===== config.mk =====
export PLATFORM = ihp-sg13g2
export DESIGN_NAME = wb_arbiter2
export DESIGN_NICKNAME = d
export VERILOG_FILES = /design/src/rtl/wb_arbiter2.sv
export SDC_FILE = /design/constraint.sdc
export NUM_CORES = 1
export LEC_CHECK = 0
export BUFFER_PORTS_ARGS = -buffer_cell sg13g2_buf_2
export CAP_MARGIN = 25
export CORE_ASPECT_RATIO = 1.75
export CORE_MARGIN = 25
export CORE_UTILIZATION = 35
export DETAILED_ROUTE_END_ITERATION = 7
export PLACE_DENSITY = 0.82
export SKIP_LAST_GASP = 1
export SLEW_MARGIN = 20
export SYNTH_ARGS = -nofsm -noshare
export SYNTH_HDL_FRONTEND = slang
export SYNTH_SLANG_ARGS = --single-unit

===== constraint.sdc =====
create_clock -name wb_clk_i -period 1.1 [get_ports wb_clk_i]
set_clock_uncertainty 0.15 [all_clocks]
set_input_delay 0.055 -clock wb_clk_i [delete_from_list [all_inputs] [get_ports wb_clk_i]]
set_output_delay 0.055 -clock wb_clk_i [all_outputs]
set_load 0.1 [all_outputs]

===== src/rtl/wb_arbiter2.sv =====
// Two-master Wishbone arbiter: round-robin whole-cycle grants onto one
// 16-bit slave bus, with a watchdog that aborts unacknowledged strobes.
module wb_arbiter2 #(
  parameter int TIMEOUT = 255,
  parameter int TO_W    = 8
) (
  input  logic        wb_clk_i,
  input  logic        wb_rst_i,
  input  logic [18:0] m0_adr_i,
  input  logic [15:0] m0_dat_i,
  output logic [15:0] m0_dat_o,
  input  logic [1:0]  m0_sel_i,
  input  logic        m0_we_i,
  input  logic        m0_tga_i,
  input  logic        m0_stb_i,
  input  logic        m0_cyc_i,
  output logic        m0_ack_o,
  output logic        m0_err_o,
  input  logic [18:0] m1_adr_i,
  input  logic [15:0] m1_dat_i,
  output logic [15:0] m1_dat_o,
  input  logic [1:0]  m1_sel_i,
  input  logic        m1_we_i,
  input  logic        m1_tga_i,
  input  logic        m1_stb_i,
  input  logic        m1_cyc_i,
  output logic        m1_ack_o,
  output logic        m1_err_o,
  output logic [18:0] s_adr_o,
  output logic [15:0] s_dat_o,
  output logic [1:0]  s_sel_o,
  output logic        s_we_o,
  output logic        s_tga_o,
  output logic        s_stb_o,
  output logic        s_cyc_o,
  input  logic [15:0] s_dat_i,
  input  logic        s_ack_i,
  output logic [1:0]  gnt_o,
  output logic [7:0]  to_count_o
);

  typedef enum logic [2:0] {
    IDLE, GNT0, GNT1, ERR0, ERR1
  } state_t;

  state_t          state_q, state_d;
  logic            last_q, last_d;
  logic [TO_W-1:0] wd_q, wd_d;
  logic [7:0]      to_cnt_q, to_cnt_d;
  logic            stall;
  logic            expire;

  always_ff @(posedge wb_clk_i or posedge wb_rst_i) begin
    if (wb_rst_i) begin
      state_q  <= IDLE;
      last_q   <= 1'b1;
      wd_q     <= '0;
      to_cnt_q <= '0;
    end else begin
      state_q  <= state_d;
      last_q   <= last_d;
      wd_q     <= wd_d;
      to_cnt_q <= to_cnt_d;
    end
  end

  // A release outranks a timeout; an ack on the terminal count clears stall.
  assign stall  = s_stb_o & ~s_ack_i;
  assign expire = stall && (wd_q == TO_W'(TIMEOUT - 1));

  always_comb begin
    state_d  = state_q;
    last_d   = last_q;
    wd_d     = '0;
    to_cnt_d = to_cnt_q;
    unique case (state_q)
      IDLE: begin
        if (m0_cyc_i && (!m1_cyc_i || last_q))
          state_d = GNT0;
        else if (m1_cyc_i)
          state_d = GNT1;
      end
      GNT0: begin
        if (!m0_cyc_i) begin
          last_d  = 1'b0;
          state_d = m1_cyc_i ? GNT1 : IDLE;
        end else if (expire) begin
          state_d = ERR0;
        end else if (stall) begin
          wd_d = wd_q + 1'b1;
        end
      end
      GNT1: begin
        if (!m1_cyc_i) begin
          last_d  = 1'b1;
          state_d = m0_cyc_i ? GNT0 : IDLE;
        end else if (expire) begin
          state_d = ERR1;
        end else if (stall) begin
          wd_d = wd_q + 1'b1;
        end
      end
      ERR0: begin
        last_d  = 1'b0;
        state_d = IDLE;
        if (to_cnt_q != 8'hFF)
          to_cnt_d = to_cnt_q + 8'd1;
      end
      ERR1: begin
        last_d  = 1'b1;
        state_d = IDLE;
        if (to_cnt_q != 8'hFF)
          to_cnt_d = to_cnt_q + 8'd1;
      end
      default: state_d = IDLE;
    endcase
  end

  always_comb begin
    s_adr_o  = '0;
    s_dat_o  = '0;
    s_sel_o  = '0;
    s_we_o   = 1'b0;
    s_tga_o  = 1'b0;
    s_stb_o  = 1'b0;
    s_cyc_o  = 1'b0;
    gnt_o    = 2'b00;
    m0_ack_o = 1'b0;
    m1_ack_o = 1'b0;
    m0_err_o = 1'b0;
    m1_err_o = 1'b0;
    unique case (state_q)
      GNT0: begin
        s_adr_o  = m0_adr_i;
        s_dat_o  = m0_dat_i;
        s_sel_o  = m0_sel_i;
        s_we_o   = m0_we_i;
        s_tga_o  = m0_tga_i;
        s_stb_o  = m0_stb_i;
        s_cyc_o  = m0_cyc_i;
        gnt_o    = 2'b01;
        m0_ack_o = s_ack_i;
      end
      GNT1: begin
        s_adr_o  = m1_adr_i;
        s_dat_o  = m1_dat_i;
        s_sel_o  = m1_sel_i;
        s_we_o   = m1_we_i;
        s_tga_o  = m1_tga_i;
        s_stb_o  = m1_stb_i;
        s_cyc_o  = m1_cyc_i;
        gnt_o    = 2'b10;
        m1_ack_o = s_ack_i;
      end
      ERR0:    m0_err_o = 1'b1;
      ERR1:    m1_err_o = 1'b1;
      default: ;
    endcase
  end

  assign m0_dat_o   = s_dat_i;
  assign m1_dat_o   = s_dat_i;
  assign to_count_o = to_cnt_q;

endmodule

==> results of run 1 <==
state kept, by name, summed over array words and instances (netlist names):
name / count
state_q: 3
to_count_o: 8
last_q: 1
wd_q: 8
cells by family (layout without fill, tap and decap cells):
logic type | after synthesis | count (layout) | synth area share [%]
mux | 7 | 7 | 4.265
buf+inv | 94 | 293 | 21.33
simple gates | 57 | 57 | 18.71
compound gates | 58 | 58 | 20.36
flops | 20 | 20 | 32.90
xor+xnor | 5 | 5 | 2.437
cell usage after synthesis:
master	n
inv_1	49
buf_8	2
a22oi_1	41
nand4_1	3
a21oi_1	10
xor2_1	4
nor3_1	4
nor4_1	1
buf_1	40
a21o_1	2
and2_1	4
o21ai_1	5
and4_1	3
nor2_2	1
and3_1	3
nand3_1	5
nand2_1	11
buf_2	1
nor2b_1	1
nand2b_2	1
nor3_2	1
nand3b_1	6
mux2_1	7
inv_2	1
dfrbpq_1	20
nand2b_1	5
nor2_1	7
buf_4	1
xnor2_1	1
or2_2	1
worst max-delay path by stage:
stage,start,endpoint,slack [ns]
floorplan,state_q[2],to_count_o[6],-0.05
global placement,state_q[0],s_adr_o[18],-0.05
detailed placement,state_q[2],s_adr_o[6],-0.16
CTS,state_q[0],s_adr_o[6],-0.21
global route,state_q[2],s_adr_o[2],-0.38
finish,state_q[1],to_count_o[3],-0.31
power by group through the flow:
stage	Sequential, mW	Combinational, mW	Clock (mW)
6_report	1.28	7.39	0.388
5_1_grt	1.29	7.53	0.431
4_1_cts	1.26	6.88	0.376
3_5_place_dp	1.27	6.28	0
3_3_place_gp	1.26	6.14	0
2_1_floorplan	1.49	3.21	0
worst max-delay path: cells and delay by family (launching register included):
kind	cells	cell delay [ns]
AOI/OAI and AO/OA	3	0.38
buffers and inverters	4	0.41
DFF	1	0.21
and+or+nand+nor	1	0.12
stage by stage:
step / setup TNS [ns] / utilization [%] / power (mW)
global placement: -1.177 / 76.81 / 7.399
detailed placement: -4.871 / 76.81 / 7.556
finish: -15.29 / 90.17 / 9.059
floorplan: -0.3513 / - / 4.700
global route: -18.72 / 90.17 / 9.253
CTS: -12.11 / 86.92 / 8.513
per-layer routing:
layer	wire, µm	track usage [%]	vias up
Metal5	10	0	-
Metal4	2520	2.708	4
Metal3	8057	15.94	292
Metal2	9614	30.79	1494
Metal1	-	-	1195
final cells by class:
class / instances / area [µm²]
inverter: 50 / 491.7
sequential: 20 / 1002
clock buffer: 8 / 94.35
fill: 174 / 796.5
timing repair buffer: 235 / 4262
multi-input combinational: 127 / 1453
what timing repair did:
| item | 4_1_cts | 5_1_grt |
|---|---|---|
| hold endpoints to repair | 34 | 0 |
| pin swaps | 51 | 33 |
| endpoints found under the setup margin | 65 | 99 |
| setup buffers | 24 | 10 |
| resized for setup | 44 | 56 |
| hold buffers | 18 | 0 |
==> impl_metrics.tcl, run 1 <==
set metrics [dict create \
    die_y_um 172.1 \
    critPathCaptureType "flip-flop" \
    vias 2985 \
    ys_top_cells_by_area "dfrbpq_1 33%, a22oi_1 15%, buf_1 9.7%" \
    p_sw_mw 4.400 \
    grt_overflow 0 \
    combPwrFrac_pct 81.5 \
    fin_area_um2 7303 \
    rsz0062_at_grt "true" \
    whs_ns 0.08989 \
    grt_pass1_vias 2682 \
    wl_um 20200 \
    swShare_pct 48.57 \
    clkPwrFrac_pct 4.3 \
    worst-setup-path-type "reg2reg" \
    cts_inserted_buffers 5 \
    post-route-min-period_ns 1.414 \
    min_period_over_period_pct 128.6 \
    drv_fanout 0 \
    min_from "m0_stb_i" \
    p_leak_nw 188.3 \
    start_kind "flip-flop" \
    io_pins 188 \
    placed_cell_area_um2 6222 \
    cp_slowest_stage_delay_ns 0.21 \
    synth_cell_types 30 \
    clkSlewWorstSetupHoldPaths_ns 0.05 \
    drive_gt1_share_pct 59.32 \
    dpl_worst_slack_ns -0.1564 \
    drc 0 \
    cts_tree "done" \
    dp_cells 387 \
    area_growth_pct 145.1 \
    worst_pin_slew_ns 0.8563 \
    timing.fmax_mhz 707.1 \
    critPathSlowestCell "dfrbpq_2" \
    ant_nets 0 \
    dieArea_um2 20600 \
    finalSetupViolCount 66 \
    ff2ff_setup_slack_ns -0.31 \
    syn_area_um2 2979 \
    taps 0 \
    initial_core_util_pct 36.78 \
    drt_iter0_markers 364 \
    fin_nets 540 \
    synth-seq-area-share_pct 32.90 \
    fin_cells 440 \
    grt_max_degree 9 \
    clk_root_buffer_cell "buf_4" \
    syn_inst 241 \
    yosys.area.top_type "dfrbpq_1" \
    peakVddDrop_mv 16.72 \
    p_seq_share_pct 14.2 \
    io_buffers 139 \
    dp_hpwl_um 11920 \
    violations "negative setup slack" \
    r2r-end "to_count_o[3]" \
    setup_slack_ns -0.3142 \
    std_cell_rows 31 \
    holdPathStages 5 \
    avgSynthCellArea_um2 12.36 \
    clkSinkCount 20 \
    worstReg2RegStart "state_q[1]" \
    hold_path_end "state_q[2]" \
    antenna_found_initial 0 \
    drt_pass1_iterations 4 \
    die_width_um 119.7 \
    ys_warn_count 1 \
    routed_via_density 6.784 \
    ys_ff_latch 20 \
    clock_latency_ns 0.20 \
    cp_cell_sequence "buf_2 > buf_8 > nand2b_2 > o21ai_1 > buf_2 > buf_1 > a21oi_1 > a21oi_1" \
    hp-class "in2reg" \
    layout_common_cells "103 x buf_2, 48 x buf_16, 43 x buf_1" \
    r2r_cells 8 \
    final_common_cell "buf_2" \
    hold_violations 0 \
    yosys.area.top_type_share_pct 32.90 \
    p_int_mw 4.659 \
    powerDensity_nw_per_um2 1240 \
    gr-usage-all-layers_pct 11.82 \
    syn_nets 342 \
    cts.path.max_buffers 2 \
    slew_headroom_pct 65.85 \
    wl_per_cell_um 45.91 \
    arrival_ns 1.32 \
    core_area_um2 8099 \
    htreeDepth 2 \
    outcome "complete, but fails checks" \
    grt_pass1_wl_um 24490 \
    antenna_cells 0 \
    gp_congestion 0.6065 \
    max-cap-violations 0 \
    worstPathRequired_ns 1.01 \
    maxSlewViolCount 0 \
    critPathMaxFanout 5 \
]
Power figures use the tool's default switching activity.
==> run 2, diff against run 1 <==
CORE_UTILIZATION = 40   (was 35)
CTS_BUF_LIST = sg13g2_buf_16   (was unset)
PLACE_DENSITY = 0.89   (was 0.82)
clock period = 1.65 ns   (was 1.1 ns; I/O delays follow)
==> impl_metrics.tcl, run 2 (synthesized netlist as in run 1, its figures left out) <==
set metrics [dict create \
    die_width_um 115.2 \
    setup_slack_ns 0.1352 \
    worstReg2RegStart "state_q[0]" \
    dp_hpwl_um 9899 \
    multi_input_area_um2 1364 \
    antenna_cells 0 \
    cts.path.max_buffers 2 \
    clkSlewWorstSetupHoldPaths_ns 0.02 \
    grt_overflow 0 \
    drv_fanout 0 \
    vias 2061 \
    startpoint "state_q[0]" \
    gp_congestion 0.5982 \
    finalSetupViolCount 0 \
    fin_setup_tns_ns 0 \
    core_area_um2 7103 \
    ant_nets 0 \
    layout_common_cells "112 x buf_2, 49 x inv_1, 41 x a22oi_1" \
    rsz0062_at_grt "false" \
    powerDensity_nw_per_um2 899.7 \
    n_fill_cell 277 \
    worst_pin_slew_ns 0.2992 \
    hold_buffers 1 \
    critPathCaptureType "output port" \
    outcome "finished, final reports clean" \
    min_from "m1_cyc_i" \
    antenna_found_initial 0 \
    dpl_worst_slack_ns 0.2655 \
    cts_inserted_buffers 5 \
    cts_setup_buffers 0 \
    post-route-min-period_ns 1.515 \
    maxSlewViolCount 0 \
    wl_um 11060 \
    fin_cells 364 \
    critPathMaxFanout 8 \
    utilization_pct 71.95 \
    initial_core_util_pct 41.94 \
    grt_max_degree 9 \
    fin_nets 467 \
    clkSinkCount 20 \
    start_kind "flip-flop" \
    min_period_over_period_pct 91.81 \
    grt_pass1_vias 2097 \
    final_common_cell "buf_2" \
    max-cap-violations 0 \
    p_leak_nw 195.4 \
    clock_latency_ns 0.13 \
    taps 0 \
    peakVddDrop_mv 7.028 \
    dieArea_um2 18920 \
    routed_via_density 5.662 \
    fin_total_pwr_mw 4.599 \
    slew_headroom_pct 88.07 \
    hp-class "in2reg" \
    hold_violations 0 \
    die_y_um 164.2 \
    register_area_um2 979.8 \
    drt_pass1_iterations 4 \
    io_pins 188 \
    timing.fmax_mhz 660.2 \
    worstPathRequired_ns 1.42 \
    dp_cells 358 \
    wl_per_cell_um 30.39 \
    cts_tree "done" \
    clk_root_buffer_cell "buf_16" \
    worst-setup-path-type "reg2out" \
    grt_pass1_wl_um 15800 \
    drc 0 \
    gr-usage-all-layers_pct 7.882 \
    arrival_ns 1.28 \
    std_cell_rows 29 \
    io_buffers 139 \
    htreeDepth 2 \
    area_growth_pct 71.56 \
    drive_gt1_share_pct 41.48 \
    drt_iter0_markers 149 \
    ctsResizeCount 0 \
]
==> run 2: cell types whose count changed in the layout (fill, tap and decap cells not counted), moves of 6 or more <==
cell | previous run | this run
dfrbpq_2 | 12 | 0
nor2_1 | 0 | 7
inv_1 | 7 | 49
dfrbpq_1 | 8 | 20
buf_1 | 43 | 20
buf_8 | 24 | 9
nor2_2 | 8 | 1
buf_2 | 103 | 112
inv_4 | 39 | 0
buf_4 | 7 | 1
dlygate4sd2_1 | 16 | 0
buf_16 | 48 | 24
==> run 2: final timing paths <==
kind                                 endpoint  slack, ns  cells past startpoint
max in group asynchronous       to_count_o[4]       0.91                      3
worst min register to register         last_q       0.17                      2
min in group asynchronous          state_q[1]       0.14                      2
worst min-delay path               state_q[2]      0.005                      2
worst max register to register  to_count_o[2]       0.28                      6
worst max-delay path                   s_we_o       0.14                      7
==> run 2: area by class of cell <==
cell class / count / area share, %
repair buffers: 162 / 44.34
clock buffers: 5 / 4.437
flip-flops and latches: 20 / 19.17
inverters: 50 / 5.360
multi-input cells: 127 / 26.70
==> run 2: power by group <==
part	switching [mW]	internal (mW)
clock	0.148	0.440
combinational	2.06	1.12
sequential	0.0609	0.771
==> run 2: layer usage <==
| metal | vias up | routed length, µm | GRT usage, % |
|---|---|---|---|
| Metal3 | 119 | 5170 | 12.35 |
| Metal4 | 0 | 771 | 0.9084 |
| Metal5 | - | 0 | 0 |
| Metal1 | 1041 | - | - |
| Metal2 | 901 | 5120 | 19.33 |
==> run 2: worst max-delay path, cell delays in order (launching register included) <==
cell      delay, ns
dfrbpq_1       0.19
inv_1          0.08
nor3_2         0.21
buf_2          0.18
buf_1          0.18
a22oi_1        0.10
inv_1          0.10
buf_16         0.11
==> run 2: per-stage QoR <==
step                cell area, µm²  hold WS, ns
floorplan                     2979      0.01905
global placement              4868      0.01554
detailed placement            4868      0.01554
CTS                           5111     0.002024
global route                  5111     0.001692
finish                        5111     0.005076
==> run 3, diff against run 2 <==
SETUP_SLACK_MARGIN = 0.3   (was unset)
TNS_END_PERCENT = 30   (was unset)
==> impl_metrics.tcl, run 3 (synthesized netlist as in run 1, its figures left out) <==
set metrics [dict create \
    critPathSlowestCell "dfrbpq_2" \
    final_common_cell "buf_2" \
    fin_setup_tns_ns 0 \
    max-cap-violations 0 \
    worst_pin_slew_ns 0.2568 \
    worstReg2RegStart "state_q[0]" \
    wl_um 12530 \
    antenna_cells 0 \
    taps 0 \
    hp-class "in2out" \
    dieArea_um2 18920 \
    worstPathRequired_ns 1.42 \
    arrival_ns 1.17 \
    drv_fanout 0 \
    critPathMaxFanout 7 \
    std_cell_rows 29 \
    clkSlewWorstSetupHoldPaths_ns 0.02 \
    path_buf_inv 3 \
    post-route-min-period_ns 1.404 \
    timing.fmax_mhz 712.1 \
    dp_hpwl_um 9509 \
    peakVddDrop_mv 11.84 \
    worst-setup-path-type "reg2out" \
    critPathCaptureType "output port" \
    initial_core_util_pct 41.94 \
    grt_pass1_wl_um 15940 \
    n_fill_cell 265 \
    fin_area_um2 5276 \
    vias 2207 \
    gr-usage-all-layers_pct 7.925 \
    start_kind "flip-flop" \
    maxSlewViolCount 0 \
    grt_overflow 0 \
    grt_util_metal2_pct 18.82 \
    clk_root_buffer_cell "buf_16" \
    cts_tree "done" \
    grt_max_degree 9 \
    finalSetupViolCount 0 \
    drive_gt1_share_pct 47.03 \
    die_width_um 115.2 \
    die_y_um 164.2 \
    clock_latency_ns 0.13 \
    core_area_um2 7103 \
    drt_iter0_markers 222 \
    io_pins 188 \
    startpoint "state_q[2]" \
    busiest_layer "Metal2" \
    utilization_pct 74.28 \
    wl_metal4_um 1091 \
    grt_pass1_vias 2119 \
    routed_via_density 5.965 \
    outcome "finished, final reports clean" \
    grt_use_metal3_pct 12.80 \
    io_buffers 139 \
    cp_slowest_stage_delay_ns 0.20 \
    rsz0062_at_grt "true" \
    antenna_found_initial 0 \
    fin_nets 473 \
    drt_pass1_iterations 4 \
    fin_cells 370 \
    use_metal4_pct 1.009 \
    wl_per_cell_um 33.87 \
    p_leak_nw 188.8 \
    min_period_over_period_pct 85.11 \
    fin_total_pwr_mw 4.747 \
    placed_cell_area_um2 4460 \
    slew_headroom_pct 89.76 \
    dp_cells 356 \
    cp_cell_sequence "nand2b_1 > nor2_2 > buf_1 > a22oi_1 > inv_1 > buf_4" \
    cts_inserted_buffers 5 \
    metal3_length_um 5840 \
    clkSinkCount 20 \
    wl_metal2_um 5602 \
    drc 0 \
    powerDensity_nw_per_um2 899.8 \
    critPathTopFamily "buffers and inverters" \
    hold_violations 0 \
    layout_common_cells "106 x buf_2, 43 x inv_1, 41 x a22oi_1" \
    ant_nets 0 \
    gp_congestion 0.5976 \
    cts.path.max_buffers 2 \
    htreeDepth 2 \
    area_growth_pct 77.10 \
    min_from "s_dat_i[2]" \
]
[run 3: cell count changes in the layout (fill, tap and decap cells not counted), moves of 6 or more]
cell	change
buf_8	+19
buf_1	-10
buf_4	+9
buf_16	-7
buf_2	-6
inv_1	-6
inv_2	+6
[run 3: repair_timing]
item	in CTS	in global routing
hold buffers	2	0
pin swaps	2	5
gates resized for setup	36	39
setup buffers	3	4
hold endpoints to repair	2	0
setup endpoints to repair	43	52
[run 3: worst paths after layout]
check	depth (start not counted)	end	slack (ns)
min in group asynchronous	2	to_count_o[2]	0.08
setup / recovery	6	s_adr_o[3]	0.25
setup reg to reg	6	to_count_o[4]	0.36
hold reg to reg	1	wd_q[0]	0.16
max in group asynchronous	3	wd_q[4]	0.99
hold / removal	0	m1_dat_o[2]	0.02
[run 3: final cells by class]
class                   instances  area (µm²)  area share (%)
multi-input cells             127        1364           25.86
inverters                      50       284.9           5.399
flip-flops and latches         20       983.4           18.64
repair buffers                168        2417           45.80
clock buffers                   5       226.8           4.298
[run 3: through the flow]
stage / hold slack, ns / worst slack (ns)
2_1_floorplan: 0.01905 / 0.2331
3_3_place_gp: 0.01554 / 0.2883
3_5_place_dp: 0.01554 / 0.2576
4_1_cts: 0.01554 / 0.2537
5_1_grt: 0.01593 / 0.1660
6_report: 0.01511 / 0.2457
[run 3: report_power, final]
group / total, mW / internal [mW] / switching, mW
Clock: 0.584 / 0.440 / 0.144
Combinational: 3.33 / 1.20 / 2.13
Sequential: 0.833 / 0.773 / 0.0597
Total: 4.75 / 2.42 / 2.33
[run 3: metal layers]
| layer | up-vias | share of wire (%) |
|---|---|---|
| Metal1 | 1053 | - |
| Metal2 | 1015 | 45 |
| Metal3 | 139 | 47 |
| Metal4 | 0 | 8.7 |
| Metal5 | - | 0 |
